**src/rtl/alu_seq_param.sv**
```systemverilog
// Sequential ALU with valid/ready handshakes and an iterative shift-add multiplier.
// Operands are captured at accept; results and flags are held until the consumer takes them.
module alu_seq_param #(
    parameter int WIDTH = 8
) (
    input  logic             clk,
    input  logic             rst_n,
    input  logic             in_valid,
    output logic             in_ready,
    input  logic [2:0]       op,
    input  logic [WIDTH-1:0] a,
    input  logic [WIDTH-1:0] b,
    output logic             out_valid,
    input  logic             out_ready,
    output logic [WIDTH-1:0] result,
    output logic [WIDTH-1:0] result_hi,
    output logic [3:0]       flags
);
    localparam int SHW = $clog2(WIDTH);

    localparam logic [2:0] OP_ADD = 3'b000;
    localparam logic [2:0] OP_SUB = 3'b001;
    localparam logic [2:0] OP_AND = 3'b010;
    localparam logic [2:0] OP_OR  = 3'b011;
    localparam logic [2:0] OP_XOR = 3'b100;
    localparam logic [2:0] OP_SHL = 3'b101;
    localparam logic [2:0] OP_SHR = 3'b110;
    localparam logic [2:0] OP_MUL = 3'b111;

    typedef enum logic [1:0] {IDLE, EXEC, DONE} state_t;

    state_t               state, state_nxt;
    logic                 accept;
    logic                 last;
    logic [SHW-1:0]       cnt;
    logic [WIDTH-1:0]     mcand;
    logic [2*WIDTH-1:0]   prod;
    logic [2*WIDTH-1:0]   prod_nxt;
    logic [WIDTH:0]       psum;
    logic [WIDTH:0]       wide;
    logic [WIDTH-1:0]     alu_res;
    logic                 alu_c;
    logic                 alu_v;

    assign accept = in_valid & in_ready;
    assign last   = (cnt == SHW'(WIDTH - 1));

    always_ff @(posedge clk or negedge rst_n) begin
        if (!rst_n) state <= IDLE;
        else        state <= state_nxt;
    end

    always_comb begin
        state_nxt = state;
        unique case (state)
            IDLE: if (in_valid)
                      state_nxt = (op == OP_MUL) ? EXEC : DONE;
            EXEC: if (last)
                      state_nxt = DONE;
            DONE: if (out_ready)
                      state_nxt = !in_valid ? IDLE :
                                  (op == OP_MUL) ? EXEC : DONE;
            default: state_nxt = IDLE;
        endcase
    end

    always_comb begin
        in_ready  = (state == IDLE) | ((state == DONE) & out_ready);
        out_valid = (state == DONE);
    end

    // Single-cycle ops; shifts run one bit wide so the carry is the last bit out.
    always_comb begin
        wide    = '0;
        alu_res = '0;
        alu_c   = 1'b0;
        alu_v   = 1'b0;
        unique case (op)
            OP_ADD: begin
                wide    = {1'b0, a} + {1'b0, b};
                alu_res = wide[WIDTH-1:0];
                alu_c   = wide[WIDTH];
                alu_v   = (a[WIDTH-1] == b[WIDTH-1]) &
                          (alu_res[WIDTH-1] != a[WIDTH-1]);
            end
            OP_SUB: begin
                wide    = {1'b0, a} - {1'b0, b};
                alu_res = wide[WIDTH-1:0];
                alu_c   = wide[WIDTH];
                alu_v   = (a[WIDTH-1] != b[WIDTH-1]) &
                          (alu_res[WIDTH-1] != a[WIDTH-1]);
            end
            OP_AND: alu_res = a & b;
            OP_OR:  alu_res = a | b;
            OP_XOR: alu_res = a ^ b;
            OP_SHL: begin
                wide    = {1'b0, a} << b[SHW-1:0];
                alu_res = wide[WIDTH-1:0];
                alu_c   = wide[WIDTH];
            end
            OP_SHR: begin
                wide    = {a, 1'b0} >> b[SHW-1:0];
                alu_res = wide[WIDTH:1];
                alu_c   = wide[0];
            end
            default: ;
        endcase
    end

    // One partial product per cycle; multiplier shifts out of the low half.
    always_comb begin
        psum     = {1'b0, prod[2*WIDTH-1:WIDTH]} +
                   (prod[0] ? {1'b0, mcand} : '0);
        prod_nxt = {psum, prod[WIDTH-1:1]};
    end

    always_ff @(posedge clk or negedge rst_n) begin
        if (!rst_n) begin
            cnt       <= '0;
            mcand     <= '0;
            prod      <= '0;
            result    <= '0;
            result_hi <= '0;
            flags     <= '0;
        end else if (accept) begin
            cnt   <= '0;
            mcand <= a;
            prod  <= {{WIDTH{1'b0}}, b};
            if (op != OP_MUL) begin
                result    <= alu_res;
                result_hi <= '0;
                flags     <= {alu_res == '0, alu_res[WIDTH-1],
                              alu_c, alu_v};
            end
        end else if (state == EXEC) begin
            cnt  <= cnt + 1'b1;
            prod <= prod_nxt;
            if (last) begin
                result    <= prod_nxt[WIDTH-1:0];
                result_hi <= prod_nxt[2*WIDTH-1:WIDTH];
                flags     <= {prod_nxt == '0, prod_nxt[2*WIDTH-1],
                              |prod_nxt[2*WIDTH-1:WIDTH], 1'b0};
            end
        end
    end
endmodule
```
**config.mk**
```make
export PLATFORM = ihp-sg13g2
export DESIGN_NAME = alu_seq_param
export DESIGN_NICKNAME = d
export VERILOG_FILES = /design/src/rtl/alu_seq_param.sv
export SDC_FILE = /design/constraint.sdc
export NUM_CORES = 1
export LEC_CHECK = 0
export CAP_MARGIN = 20
export CORE_MARGIN = 20
export CORE_UTILIZATION = 50
export CTS_BUF_LIST = sg13g2_buf_8
export CTS_CLUSTER_DIAMETER = 50
export DETAILED_ROUTE_END_ITERATION = 8
export DONT_BUFFER_PORTS = 1
export MAX_ROUTING_LAYER = Metal4
export PLACE_DENSITY_LB_ADDON = 0.3
export RECOVER_POWER = 25
export SETUP_SLACK_MARGIN = 0.4
export SLEW_MARGIN = 20
export SYNTH_ARGS = -nofsm -noshare
export SYNTH_HDL_FRONTEND = slang
export SYNTH_SLANG_ARGS = --single-unit
```
**constraint.sdc**
```tcl
create_clock -name clk -period 2.4 [get_ports clk]
set_input_delay 0.36 -clock clk [delete_from_list [all_inputs] [get_ports clk]]
set_output_delay 0.36 -clock clk [all_outputs]
set_load 0.03 [all_outputs]
```
**ihp-sg13g2_excerpts/config.mk**
```make
# Some lines of ihp-sg13g2/config.mk
# The design's config.mk overrides what is set with ?=.
export DONT_USE_CELLS += \
sg13g2_lgcp_1 \
sg13g2_sighold \
sg13g2_slgcp_1 \
sg13g2_dfrbp_2
export MIN_ROUTING_LAYER    ?= Metal2
export MAX_ROUTING_LAYER    ?= Metal5
```
**ihp-sg13g2_excerpts/tech.lef**
```lef
# Some lines of ihp-sg13g2/lef/sg13g2_tech.lef
LAYER Metal1
  TYPE ROUTING ;
  DIRECTION HORIZONTAL ;
  PITCH 0.42 ;
  WIDTH 0.16 ;
END Metal1
LAYER Metal2
  TYPE ROUTING ;
  DIRECTION VERTICAL ;
  PITCH 0.48 ;
  WIDTH 0.20 ;
END Metal2
LAYER Metal3
  TYPE ROUTING ;
  DIRECTION HORIZONTAL ;
  PITCH 0.42 ;
  WIDTH 0.20 ;
END Metal3
LAYER Metal4
  TYPE ROUTING ;
  DIRECTION VERTICAL ;
  PITCH 0.48 ;
  WIDTH 0.20 ;
END Metal4
LAYER Metal5
  TYPE ROUTING ;
  DIRECTION HORIZONTAL ;
  PITCH 0.42 ;
  WIDTH 0.20 ;
END Metal5
# Some lines of ihp-sg13g2/lef/sg13g2_stdcell.lef
SITE CoreSite
  CLASS CORE ;
  SIZE 0.48 BY 3.78 ;
END CoreSite
```
**ihp-sg13g2_excerpts/setRC.tcl**
```tcl
# Some lines of ihp-sg13g2/setRC.tcl
# kohm/um and pF/um, for estimates until the routed wires are extracted.
set_layer_rc -layer Metal2 -resistance 2.53519E-03 -capacitance 1.69121E-04
set_layer_rc -layer Metal3 -resistance 1.54329E-03 -capacitance 1.82832E-04
set_layer_rc -layer Metal4 -resistance 6.31424E-04 -capacitance 1.66454E-04
set_layer_rc -layer Metal5 -resistance 6.84051E-04 -capacitance 8.57431E-05
set_wire_rc -signal -resistance 2.07259E-03 -capacitance 1.73072E-04
set_wire_rc -clock -resistance 2.48603E-03 -capacitance 1.44812E-04
```
**ihp-sg13g2_excerpts/cells.lib**
```liberty
/* Parts of the Liberty data used for synthesis and timing (excerpt, values as in the source).
   Cells: for some kinds of gate, the type with the most instances after synthesis of run 1. It also
   covers part of the worst setup path after synthesis of run 1. Delay tables are given for some
   arcs of that path, cut to the rows and columns near its slews and loads. Of an arc's conditions,
   only those that set its delay on the path are kept. Further tables are examples, with their first
   few index points only. Other cells, attributes and tables are omitted. */
/* ihp-sg13g2/lib/sg13g2_stdcell_typ_1p20V_25C.lib */
library (sg13g2_stdcell_typ_1p20V_25C) {
  delay_model : table_lookup;
  capacitive_load_unit (1,pf);
  leakage_power_unit : "1pW";
  time_unit : "1ns";
  voltage_unit : "1V";
  input_threshold_pct_fall : 50;
  input_threshold_pct_rise : 50;
  nom_temperature : 25;
  nom_voltage : 1.2;
  output_threshold_pct_fall : 50;
  output_threshold_pct_rise : 50;
  slew_lower_threshold_pct_fall : 20;
  slew_lower_threshold_pct_rise : 20;
  slew_upper_threshold_pct_fall : 80;
  slew_upper_threshold_pct_rise : 80;
  operating_conditions (sg13g2_stdcell_typ_1p20V_25C) {
    process : 1;
    temperature : 25;
    voltage : 1.2;
  }
  power_lut_template (POWER_7x7ds1) {
    variable_1 : input_transition_time;
    variable_2 : total_output_net_capacitance;
  }
  lu_table_template (TIMING_DELAY_7x7ds1) {
    variable_1 : input_net_transition;
    variable_2 : total_output_net_capacitance;
  }
  cell (sg13g2_a21o_1) {
    area : 12.7008;
    pin (X) {
      direction : "output";
      function : "((A1*A2)+B1)";
      timing () {
        related_pin : "A2";
        timing_sense : positive_unate;
        timing_type : combinational;
        when : "!B1";
        cell_rise (TIMING_DELAY_7x7ds1) {
          index_1 ("0.0186, 0.0966");
          index_2 ("0.001, 0.0234");
          values ( \
            "0.0846909, 0.155278", \
            "0.117911, 0.188922" \
          );
        }
      }
    }
    pin (A1) {
      direction : "input";
      capacitance : 0.00271758;
    }
    pin (A2) {
      direction : "input";
      capacitance : 0.00280734;
    }
    pin (B1) {
      direction : "input";
      capacitance : 0.00263163;
    }
  }
  cell (sg13g2_mux2_1) {
    area : 18.144;
    pin (X) {
      direction : "output";
      function : "(!S*A0)+(S*A1)";
      timing () {
        related_pin : "S";
        timing_sense : negative_unate;
        timing_type : combinational;
        when : "(A0 * !A1)";
        cell_fall (TIMING_DELAY_7x7ds1) {
          index_1 ("0.0966, 0.174, 0.3294");
          index_2 ("0.001, 0.0234");
          values ( \
            "0.171992, 0.237997", \
            "0.193266, 0.259153", \
            "0.223782, 0.289763" \
          );
        }
      }
    }
    pin (A0) {
      direction : "input";
      capacitance : 0.00278055;
    }
    pin (A1) {
      direction : "input";
      capacitance : 0.00288461;
    }
    pin (S) {
      direction : "input";
      capacitance : 0.00505031;
    }
  }
  cell (sg13g2_nand2_1) {
    area : 7.2576;
    cell_leakage_power : 81.2456;
    pin (Y) {
      direction : "output";
      function : "!(A*B)";
      internal_power () {
        related_pin : "B";
        rise_power (POWER_7x7ds1) {
          index_1 ("0.0186, 0.0966, 0.174");
          index_2 ("0.001, 0.0234");
          values ( \
            "0.00191815, 0.00206323", \
            "0.00176814, 0.00192937", \
            "0.00188254, 0.00186873" \
          );
        }
      }
    }
    pin (A) {
      direction : "input";
      capacitance : 0.00288593;
    }
    pin (B) {
      direction : "input";
      capacitance : 0.00297812;
    }
  }
  cell (sg13g2_nand2b_1) {
    area : 9.072;
    pin (Y) {
      direction : "output";
      function : "!(!A_N*B)";
      timing () {
        related_pin : "A_N";
        timing_sense : positive_unate;
        timing_type : combinational;
        cell_rise (TIMING_DELAY_7x7ds1) {
          index_1 ("0.0966, 0.174");
          index_2 ("0.001, 0.0234, 0.039");
          values ( \
            "0.0854411, 0.151485, 0.195193", \
            "0.106475, 0.173123, 0.216762" \
          );
        }
      }
    }
    pin (A_N) {
      direction : "input";
      capacitance : 0.00224218;
    }
    pin (B) {
      direction : "input";
      capacitance : 0.00302537;
    }
  }
  cell (sg13g2_nor2_1) {
    area : 7.2576;
    cell_leakage_power : 82.9235;
    pin (Y) {
      direction : "output";
      function : "!(A+B)";
    }
    pin (A) {
      direction : "input";
      capacitance : 0.00304068;
    }
    pin (B) {
      direction : "input";
      capacitance : 0.00291906;
    }
  }
  cell (sg13g2_nor3_1) {
    area : 9.072;
    pin (Y) {
      direction : "output";
      function : "!(A+B+C)";
      timing () {
        related_pin : "B";
        timing_sense : negative_unate;
        timing_type : combinational;
        cell_rise (TIMING_DELAY_7x7ds1) {
          index_1 ("0.0186, 0.0966, 0.174");
          index_2 ("0.001, 0.0234, 0.039");
          values ( \
            "0.0713288, 0.270165, 0.406929", \
            "0.0964829, 0.298894, 0.436026", \
            "0.112423, 0.325133, 0.462346" \
          );
        }
      }
    }
    pin (A) {
      direction : "input";
      capacitance : 0.00301098;
    }
    pin (B) {
      direction : "input";
      capacitance : 0.00302226;
    }
    pin (C) {
      direction : "input";
      capacitance : 0.00289876;
    }
  }
  cell (sg13g2_o21ai_1) {
    area : 9.072;
    cell_leakage_power : 126.64;
    pin (Y) {
      direction : "output";
      function : "!((A1+A2)*B1)";
      timing () {
        related_pin : "A1";
        timing_sense : negative_unate;
        timing_type : combinational;
        cell_rise (TIMING_DELAY_7x7ds1) {
          index_1 ("0.0186, 0.0966, 0.174");
          index_2 ("0.001, 0.0234, 0.039");
          values ( \
            "0.0668415, 0.223627, 0.330984", \
            "0.0953483, 0.256032, 0.363672", \
            "0.113884, 0.283765, 0.391799" \
          );
        }
      }
      internal_power () {
        related_pin : "B1";
        rise_power (POWER_7x7ds1) {
          index_1 ("0.0186, 0.0966, 0.174");
          index_2 ("0.001, 0.0234, 0.039");
          values ( \
            "0.00172614, 0.00224959, 0.00224182", \
            "0.00156982, 0.00200902, 0.00204874", \
            "0.00172095, 0.00186158, 0.00200056" \
          );
        }
      }
    }
    pin (A1) {
      direction : "input";
      capacitance : 0.00337155;
    }
    pin (A2) {
      direction : "input";
      capacitance : 0.0033406;
    }
    pin (B1) {
      direction : "input";
      capacitance : 0.00320963;
    }
  }
}
```
Word-level counts from Yosys, hierarchy flattened

Index checks and enable logic that the tools add are counted.

$add $sub $neg: 4
Multipliers: 0
Divide/modulo/power cells: 0
$lt $le $gt $ge: 0
Eq/ne operators: 19
Shifts and indexed selects: 2
Multiplexer cells: 26
Bitwise gates (word level): 8
Reductions and logical operators: 9

Operators by type and width:

| operator                                               | number |
|---|---|
| 2-to-1 mux 8 bit                                       | 9 |
| case mux 8 bit (7 select lines)                        | 1 |
| 2-to-1 mux 16 bit                                      | 2 |
| adder 8 x 8 -> 9 bit                                   | 2 |
| zero test 16 bit                                       | 1 |
| 2-to-1 mux 4 bit                                       | 4 |
| == test 3 bit (second input constant)                  | 5 |
| 2-to-1 mux 2 bit                                       | 5 |
| << shifter 8 x 3 -> 9 bit                              | 1 |
| right shift 9 x 3 -> 9 bit                             | 1 |
| subtractor 8 x 8 -> 9 bit                              | 1 |
| AND 8 bit                                              | 1 |
| zero test 8 bit                                        | 1 |
| bitwise OR 8 bit                                       | 1 |
| OR reduction 8 bit                                     | 1 |
| bitwise XOR 8 bit                                      | 1 |
| == test 3 x 2 -> 1 bit (second input constant)         | 2 |
| 2-to-1 mux 3 bit                                       | 2 |
| case mux 2 bit (3 select lines)                        | 1 |
| AND reduction 3 bit                                    | 2 |
| AND 1 bit                                              | 4 |
| inequality test 2 x 1 -> 1 bit (second input constant) | 2 |
| inequality test 2 bit (second input constant)          | 2 |
| case mux 1 bit (4 select lines)                        | 1 |
| other kinds (12)                                       | 15 |

Bits in registers: 49
Bits in latches: 0
Bits in writable memories: 0
ROM bits: 0
Output and inout port bits: 22
Logic and storage cells: 75
Memories kept: 0

Logic depth before layout (Yosys ltp)

Gate-level depths: netlist of run 1.

Depth in word-level cells: 6
Depth in mapped cells: 12

Worst setup path after synthesis of run 1

Ideal clock, no wire load.

Kind: input port to flip-flop
Start: input a[4]
End: register flags[3]
Setup time: 0.117 ns
Data arrival time: 1.670 ns
Data required time: 2.283 ns
Slack: 0.613 ns
Cell stages on the path: 10
Path through: buf_1 > nor2b_1 > nand2b_1 > a221oi_1 > nor3_1 > mux2_1 > o21ai_1 > and4_1 > and2_1 > a21o_1

Word-level cells in the longest chain between the ends: 5

RTL lines:

| what                                                    | line | source |
|---|---|---|
| from (decl)                                             | 11   | `input logic [WIDTH-1:0] a,` |
| subtractor 8 x 8 -> 9 bit, or another cell as far along | 87   | `wide = {1'b0, a} - {1'b0, b};` |
| case mux 8 bit (7 select lines) (*)                     | 78   | `unique case (op)` |
| zero test 8 bit (*)                                     | 132  | `flags <= {alu_res == '0, alu_res[WIDTH-1],` |
| 2-to-1 mux 4 bit (*)                                    | 129  | `if (op != OP_MUL) begin` |
| 2-to-1 mux 4 bit (*)                                    | 125  | `end else if (accept) begin` |
| to (signal assigned)                                    | 132  |  |
| to (signal assigned)                                    | 141  | `flags <= {prod_nxt == '0, prod_nxt[2*WIDTH-1],` |
| to (decl)                                               | 17   | `output logic [3:0] flags` |

Every way passes the cells marked *; elsewhere a longest branch is shown, timed or not. The select of a mux whose other input is x is not followed.
A chain may end at the register's enable or synchronous reset.

Final worst setup path of run 1

Start: register prod[8]
End: register flags[3]

Word-level cells in the longest chain between the ends: 5

RTL lines:

| what                   | line | source |
|---|---|---|
| from (decl)            | 37   | `logic [2*WIDTH-1:0] prod;` |
| from (signal assigned) | 128  | `prod <= {{WIDTH{1'b0}}, b};` |
| from (signal assigned) | 137  | `prod <= prod_nxt;` |
| adder 8 x 8 -> 9 bit   | 112  | `psum = {1'b0, prod[2*WIDTH-1:WIDTH]} +` |
| zero test 16 bit       | 141  |  |
| 2-to-1 mux 4 bit       | 138  | `if (last) begin` |
| 2-to-1 mux 4 bit       | 135  | `end else if (state == EXEC) begin` |
| 2-to-1 mux 4 bit       | 125  |  |

Every way passes these cells. The select of a mux whose other input is x is not followed.

Use of the excerpt's cells after synthesis of run 1

Instances and area:

| cell type        | number | area of all instances (um2) |
|---|---|---|
| o21ai_1          | 77     | 698.5 |
| nand2_1          | 64     | 464.5 |
| nor2_1           | 58     | 420.9 |
| mux2_1           | 31     | 562.5 |
| nand2b_1         | 20     | 181.4 |
| nor3_1           | 19     | 172.4 |
| a21o_1           | 16     | 203.2 |
| other types (23) | 345    | 5357.3 |
| all cells        | 630    | 8060.8 |

Slew, load and delay along the worst setup path after synthesis of run 1

Ideal clock, no wire load.

Kind: input port to flip-flop
Input arrival: 0.3600 ns

Arcs:

| cell type | pins   | transitions | input transition (ns) | load capacitance (pF) | cell delay (ns) |
|---|---|---|---|---|---|
| buf_1     | A->X   | rise->rise  | 0.0000                | 0.0164                | 0.0868 |
| nor2b_1   | B_N->Y | rise->rise  | 0.0756                | 0.0170                | 0.1903 |
| nand2b_1  | A_N->Y | rise->rise  | 0.1610                | 0.0029                | 0.1087 |
| a221oi_1  | C1->Y  | rise->fall  | 0.0368                | 0.0030                | 0.0361 |
| nor3_1    | B->Y   | fall->rise  | 0.0729                | 0.0167                | 0.2299 |
| mux2_1    | S->X   | rise->fall  | 0.2443                | 0.0033                | 0.2138 |
| o21ai_1   | A1->Y  | fall->rise  | 0.0367                | 0.0026                | 0.0844 |
| and4_1    | D->X   | rise->rise  | 0.0678                | 0.0076                | 0.1819 |
| and2_1    | A->X   | rise->rise  | 0.0569                | 0.0028                | 0.0878 |
| a21o_1    | A2->X  | rise->rise  | 0.0289                | 0.0014                | 0.0904 |

Data arrival time: 1.6701 ns
Data required time: 2.2829 ns
Slack: 0.6128 ns

==> qor.yml, run 1 <==
status: "finished clean"
final_min_period_over_clock_period_pct: 79.7
num_clock_sinks: 49
ant_nets: 0
net_total_in_the_final_layout: 629
die_area_um2: 27900
rsz0062_at_grt: "false"
placement.setup.worst_slack_ps: 427
fanout_violations: 0
pin_count: 45
final.setup_skew_ps: 2.88
grt_max_degree: 50
n_antenna_cell: 0
critical_path_class: "reg -> reg"
finish.utilization_pct: 52.5
postSynth.topFlopCell: "sg13g2_dfrbpq_1"
global_route.usage.metal4_pct: 0.241
synth_seq_area_share_pct: 29.8
kind_of_end_point_of_the_critical_path: "flop"
final-setup-viol-count: 0
die_outline_width_um: 167
critPathBufInv: 1
cts_root_buffer: "sg13g2_buf_8"
metal4RoutedLength_mm: 1.43
fp.dieH_um: 167
vias: 4547
wirelength_metal2_mm: 8.67
worst_setup_path_startpoint: "prod[8]"
min-delay-path-class: "in -> reg"
post_synthesis_net_count: 653
grt_util_metal3_pct: 13.0
max_slew_headroom_pct: 84.4
post_synth_num_cell_types: 30
viasPerCell: 7.44
highest_cell_delay_on_the_worst_timing_path_ps: 290
final_layout_size_suffix_gt1_share_pct: 2.13
drt-total-wl_mm: 18.0
gr-usage-all-layers_pct: 11.8
clkTransAtPathRegs_ps: 30
ctsLongestPathBuffers: 2
peak_supply_drop_v: 0.00686
holdWs_ps: 267
worst-endpoint-arrival_ps: 1970
family_with_the_most_delay_on_the_worst_path: "compound AO/OA/AOI/OAI gates"
number_of_synthesized_register_bits: 49
syn-cell-area_um2: 8060
cts-htree-levels: 3
cp.required_ps: 2460
tritoncts.num_buffers: 9
gr-usage-metal2_pct: 21.9
worst-slew-pin-transition_ps: 392
static-leakage-power_nw: 476
gr_busiest_metal: "Metal2"
port_buffers: 0
detail_route.drc_violations: 0
cpMostUsedCell: "sg13g2_o21ai_1"
worstSetupStartpointType: "flop"
drt_first_iter_violations: 347
yosysWarningCount: 1
drv.max_cap_violation_count: 0
drt-wirelength-per-cell_um: 29.5
hold_fails_final_rpt: 0
grt_antenna_before_repair: 0
slew_violations: 0
rr_worst_depth: 10
crit-reg2reg-launch: "prod[8]"
placed_cells: 592
gpl.final_weighted_congestion: 0.618
period_minus_slack_ps: 1910
timing.critical_path.to: "flags[3]"
dr.pass1.iters: 5
detailedPlacementHpwl_mm: 13.6
cts_tree: "built"
initial_standard_cell_utilization_of_the_core_pct: 52.6
crit-reg2reg-capture: "flags[3]"
timing.critical_path.fanout_max: 5
totalNegativeSetupSlack_ps: 0
globalRoute.totalOverflow: 0
cpMaxStageDelayCell: "sg13g2_a221oi_1"
finalPower_mw: 2.33
stdcell_area_um2: 8050
post_synth_inst_count: 630
highest_achievable_clock_rate_mhz: 523
rows: 32
floorplan.tapcells: 0
dr_wl_metal3_mm: 7.92
worstPathCellList: "a21o_1, a221oi_1, buf_2, o21ai_1, a221oi_1, o21ai_1, nor3_2, nand3_1, o21ai_1, a21o_1"
timing.final.ws_setup_ps: 487
layout_overhead_on_the_synthesized_area_pct: -0.0900
detailed_place.area_um2: 7780
worstHoldPathCells: 1
avgSynthCellArea_um2: 12.8
grt_pass1_vias: 4257
critical_path_depth: 10
stdcell_count: 611
insertion_delay_ps: 180
pwr_density_cell_nw_per_um2: 289
grt_pass1_wl_mm: 28.1
register_to_register_setup_slack_ps: 490
core_area_um2: 15300
postCtsResizedCells: 0
## registers in the layout, summed over array words and instances (netlist names)
register,flops
cnt,3
flags,4
mcand,8
prod,16
result,8
result_hi,8
state,2
## power by group
group / internal, mW / total, mW / switching [mW]
clock: 0.285 / 0.502 / 0.217
combinational: 0.209 / 0.471 / 0.262
sequential: 1.24 / 1.36 / 0.115
## per-layer routing
metal	vias up	part of all wire, %
Metal5	-	0
Metal4	0	8.0
Metal3	236	44
Metal2	2123	48
Metal1	2188	-
## how the worst min path moves through the flow
stage,from,slack (ps),end
final,in_valid,270,prod[10]
after global routing,in_valid,250,prod[10]
after detailed placement,mcand[7],320,mcand[7]
after CTS,in_valid,260,prod[10]
after floorplan,mcand[7],290,mcand[7]
after global placement,mcand[7],320,mcand[7]
## logic make-up (layout without fill, tap and decap cells)
| kind of cell | count (synthesis) | count (layout) | synth area share [%] |
|---|---|---|---|
| AO/OA/AOI/OAI | 163 | 163 | 21.0 |
| XOR/XNOR | 22 | 22 | 3.96 |
| buffers and inverters | 88 | 69 | 7.41 |
| flip-flops | 49 | 49 | 29.8 |
| multiplexers | 34 | 34 | 8.40 |
| AND/OR/NAND/NOR | 274 | 274 | 29.4 |
## cells in the final DEF, fill, tap and decap left out, types with 9 or more instances in the layout
cell / count
sg13g2_buf_1: 24
sg13g2_xor2_1: 9
sg13g2_buf_8: 9
sg13g2_nor4_1: 10
sg13g2_inv_1: 34
sg13g2_or2_1: 12
sg13g2_a21o_1: 16
sg13g2_o21ai_1: 77
sg13g2_nor2_1: 58
sg13g2_mux2_1: 31
sg13g2_nand2_1: 64
sg13g2_nor3_1: 19
sg13g2_nand4_1: 13
sg13g2_nand3_1: 16
sg13g2_and2_1: 24
sg13g2_nor2b_1: 24
sg13g2_xnor2_1: 13
sg13g2_a21oi_1: 30
sg13g2_a22oi_1: 16
sg13g2_a221oi_1: 23
sg13g2_nand2b_1: 20
sg13g2_dfrbpq_1: 49
## what timing repair did
| action | in CTS | in global routing |
|---|---|---|
| hold buffers | 0 | 0 |
| hold endpoints to repair | 0 | 0 |
| setup buffers | 0 | 3 |
| endpoints found under the setup margin | 0 | 4 |
## layout make-up
cell class              count  area (µm²)
clock buffers               9         212
clock inverters             7        38.1
repair buffers             26         192
flip-flops and latches     49        2400
inverters                  27         147
fillers                   936        7270
multi-input cells         493        5060
## synthesized netlist by cell type, types with 2 or more instances
| library cell | instances | area share, % |
|---|---|---|
| sg13g2_nor2_1 | 58 | 5.2 |
| sg13g2_and4_1 | 3 | 0.54 |
| sg13g2_buf_1 | 57 | 5.1 |
| sg13g2_a21o_1 | 16 | 2.5 |
| sg13g2_nand3b_1 | 3 | 0.47 |
| sg13g2_buf_2 | 4 | 0.45 |
| sg13g2_or2_1 | 12 | 1.4 |
| sg13g2_nor3_1 | 19 | 2.1 |
| sg13g2_and3_1 | 2 | 0.32 |
| sg13g2_nor2b_1 | 24 | 2.7 |
| sg13g2_mux4_1 | 3 | 1.4 |
| sg13g2_xor2_1 | 9 | 1.6 |
| sg13g2_nand3_1 | 16 | 1.8 |
| sg13g2_mux2_1 | 31 | 7.0 |
| sg13g2_a221oi_1 | 23 | 4.1 |
| sg13g2_or4_1 | 3 | 0.54 |
| sg13g2_dfrbpq_1 | 49 | 30 |
| sg13g2_xnor2_1 | 13 | 2.3 |
| sg13g2_nor4_1 | 10 | 1.4 |
| sg13g2_o21ai_1 | 77 | 8.7 |
| sg13g2_a22oi_1 | 16 | 2.2 |
| sg13g2_a21oi_1 | 30 | 3.4 |
| sg13g2_nand4_1 | 13 | 1.8 |
| sg13g2_or3_1 | 2 | 0.32 |
| sg13g2_nand2_1 | 64 | 5.8 |
| sg13g2_inv_1 | 27 | 1.8 |
| sg13g2_nand2b_1 | 20 | 2.3 |
| sg13g2_and2_1 | 24 | 2.7 |
Note: power is estimated with default switching activity, not from simulation.
==> run 2: changes to the inputs <==
Clock period 2.4 ns to 1.61 ns, I/O delays scaled along.
==> run 2 against run 1 <==
Combinational power is 68% higher. Wire length is 2.1% higher. Non-clock buffer count is 40 higher. Via count is 2.9% higher. Utilization is 3.5 points higher. Clock power is 48% higher. Sequential share of layout area is 1.8 points lower. Flip-flop and latch count stayed put. Power is 53% higher. Critical path type unchanged. Critical endpoint unchanged.
==> qor.yml, run 2 (synthesis results as in run 1) <==
core_area_um2: 15300  # unchanged
largest_register_ffs: 16  # unchanged
worst-endpoint-arrival_ps: 1670  # was 1970 ps
worst-slew-pin-transition_ps: 402  # was 392 ps
min-delay-path-class: "in -> reg"  # unchanged
clkTransAtPathRegs_ps: 30  # about the same
dr.pass1.iters: 4  # was 5
die_outline_width_um: 167  # unchanged
gpl.final_weighted_congestion: 0.617  # was 0.618
cts.hold.buffers_added: 0  # unchanged
kind_of_end_point_of_the_critical_path: "flop"  # unchanged
register_to_register_setup_slack_ps: 0.5  # was 490 ps
registers.top_by_ff_count: "prod"  # unchanged
highest_cell_delay_on_the_worst_timing_path_ps: 190  # was 290 ps
critical_path_depth: 9  # was 10
family_with_the_most_delay_on_the_worst_path: "compound AO/OA/AOI/OAI gates"  # unchanged
peak_supply_drop_v: 0.0199  # was 0.00686 V
stdcell_count: 651  # was 611
grt_pass1_wl_mm: 29.2  # was 28.1 mm
worstPathCellList: "a21o_1, a221oi_1, o21ai_1, a221oi_1, nand4_1, nor3_2, nand3_1, o21ai_1, a21o_1"  # was a21o_1, a221oi_1, buf_2, o21ai_1, a221oi_1, o21ai_1, nor3_2, nand3_1, o21ai_1, a21o_1
initial_standard_cell_utilization_of_the_core_pct: 52.6  # unchanged
cts-htree-levels: 3  # unchanged
layout_overhead_on_the_synthesized_area_pct: 6.48  # was -0.0900%
insertion_delay_ps: 170  # was 180 ps
holdWs_ps: 150  # was 267 ps
crit-reg2reg-launch: "prod[8]"  # unchanged
detailed_place.area_um2: 8050  # was 7780 µm²
n_antenna_cell: 0  # unchanged
viasPerCell: 7.19  # was 7.44
cts_root_buffer: "sg13g2_buf_8"  # unchanged
grt_pass1_vias: 4364  # was 4,257
finalPower_mw: 3.55  # was 2.33 mW
layout.cells.most_common_list: "sg13g2_o21ai_1, sg13g2_nand2_1, sg13g2_nor2_1, sg13g2_dfrbpq_1, sg13g2_buf_1"  # was sg13g2_o21ai_1, sg13g2_nand2_1, sg13g2_nor2_1, sg13g2_dfrbpq_1, sg13g2_inv_1
timing.critical_path.to: "flags[3]"  # unchanged
pwr_density_cell_nw_per_um2: 414  # was 289 nW/µm²
regArea_um2: 2410  # was 2400 µm²
highest_achievable_clock_rate_mhz: 621  # was 523 MHz
fill_cells: 861  # was 936
final-setup-viol-count: 0  # unchanged
grt_max_degree: 50  # unchanged
vias: 4681  # was 4,547
fanout_violations: 0  # unchanged
crit-reg2reg-capture: "flags[3]"  # unchanged
drv.max_cap_violation_count: 0  # unchanged
grt_antenna_before_repair: 0  # unchanged
final_layout_size_suffix_gt1_share_pct: 10.6  # was 2.13%
rr_worst_depth: 9  # was 10
worstSetupStartpointType: "flop"  # unchanged
cts_tree: "built"  # unchanged
timing.critical_path.fanout_max: 4  # was 5
ctsLongestPathBuffers: 2  # unchanged
critPathBufInv: 0  # was 1
num_clock_sinks: 49  # unchanged
slew_violations: 0  # unchanged
rsz0062_at_grt: "true"  # was false
max_slew_headroom_pct: 84.0  # was 84.4%
rows: 32  # unchanged
detailedPlacementHpwl_mm: 13.9  # was 13.6 mm
cpMaxStageDelayCell: "sg13g2_dfrbpq_2"  # was sg13g2_a221oi_1
tritoncts.num_buffers: 9  # unchanged
floorplan.tapcells: 0  # unchanged
globalRoute.totalOverflow: 0  # unchanged
drt-total-wl_mm: 18.4  # was 18.0 mm
gr-usage-all-layers_pct: 12.1  # was 11.8%
detail_route.drc_violations: 0  # unchanged
placed_cells: 618  # was 592
placement.setup.worst_slack_ps: -88.1  # was 427 ps
static-leakage-power_nw: 464  # was 476 nW
hold_fails_final_rpt: 0  # unchanged
ant_nets: 0  # unchanged
timing.final.ws_setup_ps: 0.506  # was 487 ps
most_common_cell_after_layout_fill_and_taps_aside: "sg13g2_o21ai_1"  # unchanged
period_minus_slack_ps: 1610  # was 1910 ps
critical_path_class: "reg -> reg"  # unchanged
drt-wirelength-per-cell_um: 28.3  # was 29.5 µm
net_total_in_the_final_layout: 669  # was 629
port_buffers: 0  # unchanged
cp.required_ps: 1670  # was 2460 ps
drt_first_iter_violations: 389  # was 347
worst_setup_path_startpoint: "prod[8]"  # unchanged
final_min_period_over_clock_period_pct: 100  # was 79.7%
fp.dieH_um: 167  # unchanged
status: "finished clean"  # unchanged
pin_count: 45  # unchanged
die_area_um2: 27900  # unchanged
stdcell_area_um2: 8580  # was 8050 µm²
final.setup_skew_ps: 2.78  # was 2.88 ps
multi_input_comb_area_um2: 5200  # was 5060 µm²
run 2: worst min-delay path by stage:
stage | startpoint | end | slack (ps) | cells past startpoint
floorplan | mcand[7] | mcand[7] | 290 | 2
global placement | mcand[7] | mcand[7] | 320 | 2
detailed placement | mcand[7] | mcand[7] | 330 | 2
CTS | in_valid | prod[12] | 140 | 1
global route | in_valid | prod[12] | 140 | 1
finish | in_valid | prod[12] | 150 | 1
run 2: layout make-up:
class / count / area share (%)
inverter: 27 / 1.86
clock inverter: 7 / 0.444
clock buffer: 9 / 2.47
multi-input combinational: 493 / 60.6
sequential: 49 / 28.0
timing repair buffer: 66 / 6.62
run 2: through the flow:
| step | util (%) | TNS [ps] |
|---|---|---|
| after CTS | 55.1 | 0 |
| after detailed placement | 52.5 | -282 |
| after global routing | 56.0 | -485 |
| final | 56.0 | 0 |
| after floorplan | - | 0 |
| after global placement | 52.5 | -21.0 |
run 2: metal layers:
layer | GRT usage (%) | vias up | wire [µm]
Metal5 | - | - | 0
Metal4 | 0.112 | 0 | 1290
Metal3 | 13.0 | 237 | 7820
Metal2 | 22.9 | 2166 | 9280
Metal1 | - | 2278 | -
run 2: power breakdown:
| group | total, mW | switching [mW] | internal (mW) |
|---|---|---|---|
| logic | 0.793 | 0.424 | 0.369 |
| clock network | 0.743 | 0.318 | 0.425 |
| registers | 2.02 | 0.162 | 1.85 |
run 2: what timing repair did:
| item | CTS | global route |
|---|---|---|
| endpoints found under the hold margin | 0 | 0 |
| gates resized for setup | 13 | 29 |
| setup buffers | 15 | 2 |
| endpoints found under the setup margin | 34 | 39 |
| pin swaps | 30 | 21 |
run 2: worst register-to-register path, stage by stage, from the launching register on:
cell and delay, ps:
sg13g2_dfrbpq_2 190, sg13g2_a21o_1 130, sg13g2_a221oi_1 180, sg13g2_o21ai_1 140
sg13g2_a221oi_1 170, sg13g2_nand4_1 190, sg13g2_nor3_2 120, sg13g2_nand3_1 150
sg13g2_o21ai_1 130, sg13g2_a21o_1 90
==> run 3: changes to the inputs <==
Settings changed: CELL_PAD_IN_SITES_DETAIL_PLACEMENT set to 0, CELL_PAD_IN_SITES_GLOBAL_PLACEMENT set to 1, CORE_UTILIZATION 50 to 46.
==> run 3 against run 2 <==
The run now ends with setup timing unresolved. Wire length increased by 2.2%. Combinational power is 3.2% higher. Clock power fell by 2%. Hold slack improved by 1.5 ps. Register-to-register slack worse by 60 ps. Cell count increased by 1.4%. Flip-flop and latch count unchanged.
==> qor.yml, run 3 (synthesis results as in run 1) <==
peak_supply_drop_v: 0.00651  # was 0.0199 V
cts-htree-levels: 3  # unchanged
detail_route.drc_violations: 0  # unchanged
final_min_period_over_clock_period_pct: 104  # was 100%
ant_nets: 0  # unchanged
placement.setup.worst_slack_ps: -26.4  # was -88.1 ps
rows: 34  # was 32
worstSetupStartpointType: "flop"  # unchanged
clock_power_share_pct: 20.5  # was 20.9%
period_minus_slack_ps: 1670  # was 1610 ps
power_switching_share_pct: 25.1  # was 25.5%
finalPower_mw: 3.56  # was 3.55 mW
kind_of_end_point_of_the_critical_path: "flop"  # unchanged
most_common_cell_after_layout_fill_and_taps_aside: "sg13g2_o21ai_1"  # unchanged
rsz0062_at_grt: "true"  # unchanged
ctsLongestPathBuffers: 2  # unchanged
slew_violations: 0  # unchanged
drt-total-wl_mm: 18.8  # was 18.4 mm
status: "complete, but fails checks"  # was finished clean
hold_fails_final_rpt: 0  # unchanged
highest_achievable_clock_rate_mhz: 599  # was 621 MHz
gr-usage-all-layers_pct: 11.8  # was 12.1%
grt_antenna_before_repair: 0  # unchanged
detailedPlacementHpwl_mm: 14.3  # was 13.9 mm
multi_input_comb_area_um2: 5200  # about the same
num_clock_sinks: 49  # unchanged
timing.final.ws_setup_ps: -59.0  # was 0.506 ps
gpl.final_weighted_congestion: 0.588  # was 0.617
max_slew_headroom_pct: 84.8  # was 84.0%
internal_cell_power_mw: 2.67  # was 2.65 mW
tritoncts.num_buffers: 9  # unchanged
drv.max_cap_violation_count: 0  # unchanged
final_layout_size_suffix_gt1_share_pct: 10.9  # was 10.6%
pwr_density_cell_nw_per_um2: 411  # was 414 nW/µm²
net_total_in_the_final_layout: 678  # was 669
fanout_violations: 0  # unchanged
vias: 4596  # was 4,681
total_switching_power_uw: 894  # was 905 µW
static-leakage-power_nw: 552  # was 464 nW
p_seq_share_pct: 56.5  # was 56.8%
comb_power_share_pct: 23.0  # was 22.3%
critical_path_class: "reg -> reg"  # unchanged
port_buffers: 0  # unchanged
grt_pass1_wl_mm: 29.1  # was 29.2 mm
largest_register_ffs: 16  # unchanged
layout_overhead_on_the_synthesized_area_pct: 7.40  # was 6.48%
final.setup_skew_ps: 1.74  # was 2.78 ps
grt_pass1_vias: 4337  # was 4,364
worst-slew-pin-transition_ps: 381  # was 402 ps
core_area_um2: 17000  # was 15,300 µm²
grt_max_degree: 50  # unchanged
floorplan.tapcells: 0  # unchanged
n_antenna_cell: 0  # unchanged
clkTransAtPathRegs_ps: 30  # about the same
timing.critical_path.fanout_max: 4  # unchanged
cp.required_ps: 1660  # was 1670 ps
fp.dieH_um: 172  # was 167 µm
layout.cells.most_common_list: "sg13g2_o21ai_1, sg13g2_nand2_1, sg13g2_nor2_1, sg13g2_buf_1, sg13g2_dfrbpq_1"  # was sg13g2_o21ai_1, sg13g2_nand2_1, sg13g2_nor2_1, sg13g2_dfrbpq_1, sg13g2_buf_1
die_outline_width_um: 172  # was 167 µm
holdWs_ps: 152  # was 150 ps
worst-endpoint-arrival_ps: 1720  # was 1670 ps
final-setup-viol-count: 3  # was 0
cts_tree: "built"  # unchanged
viasPerCell: 6.96  # was 7.19
cts_root_buffer: "sg13g2_buf_8"  # unchanged
dr.pass1.iters: 4  # unchanged
pin_count: 45  # unchanged
initial_standard_cell_utilization_of_the_core_pct: 47.5  # was 52.6%
min-delay-path-class: "in -> reg"  # unchanged
regArea_um2: 2410  # about the same
registers.top_by_ff_count: "prod"  # unchanged
violations: "setup timing"
insertion_delay_ps: 170  # about the same
drt-wirelength-per-cell_um: 28.5  # was 28.3 µm
drt_first_iter_violations: 268  # was 389
globalRoute.totalOverflow: 0  # unchanged
fill_cells: 1036  # was 861
die_area_um2: 29700  # was 27,900 µm²
-- run 3: what timing repair did --
item / CTS / global route
hold buffers: 0 / 0
setup buffers: 12 / 8
endpoints found under the setup margin: 37 / 48
resized for setup: 9 / 33
pin swaps: 21 / 27
-- run 3: power groups by stage --
stage                     combinational, mW  clock [mW]  sequential (mW)
after floorplan                       0.661           0             1.99
after global placement                0.745           0             2.02
after detailed placement              0.755           0             2.03
after CTS                             0.783       0.741             2.01
after global routing                  0.902       0.784             2.03
final                                 0.818       0.730             2.01
-- run 3: metal layers --
metal   share of wire [%]  wire (µm)  vias up  GRT usage (%)
Metal1                  -          -     2292              -
Metal2                 50       9440     2128           22.0
Metal3                 44       8290      176           12.9
Metal4                5.6       1060        0          0.264
Metal5                  0          0        -              -
-- run 3: final cells by class --
type	count	share of cell area, %
sequential	49	27.8
multi-input combinational	493	60.1
clock inverter	7	0.440
inverter	27	1.78
clock buffer	9	2.45
timing repair buffer	75	7.40
-- run 3: path summary, 6_finish.rpt --
| path | end | slack, ps | cells past startpoint | start |
|---|---|---|---|---|
| setup / recovery | flags[3] | -60 | 12 | mcand[0] |
| hold / removal | prod[10] | 150 | 1 | in_valid |
| setup reg to reg | flags[3] | -60 | 12 | mcand[0] |
| hold reg to reg | mcand[7] | 330 | 2 | mcand[7] |
| max in group asynchronous | prod[2] | 1400 | 0 | rst_n |
| min in group asynchronous | cnt[0] | 170 | 0 | rst_n |
-- run 3: metrics by stage --
step | utilization, % | std cells | TNS (ps) | instance area [µm²]
2_1_floorplan | - | 630 | 0 | 8400
3_3_place_gp | 47.7 | 624 | -4.37 | 8100
3_5_place_dp | 47.7 | 624 | -72.6 | 8100
4_1_cts | 49.9 | 652 | -29.1 | 8470
5_1_grt | 51.0 | 660 | -738 | 8660
6_report | 51.0 | 660 | -80.5 | 8660
-- run 3: worst max-delay path: stages, from the launching register on --
cell and delay (ps):
sg13g2_dfrbpq_2 190, sg13g2_a21o_1 120, sg13g2_buf_1 70, sg13g2_buf_1 70
sg13g2_nand2_1 50, sg13g2_mux2_1 160, sg13g2_a221oi_1 210, sg13g2_nand4_1 170
sg13g2_nor3_2 120, sg13g2_nand3_1 90, sg13g2_buf_4 110, sg13g2_o21ai_1 100
sg13g2_a21o_1 100
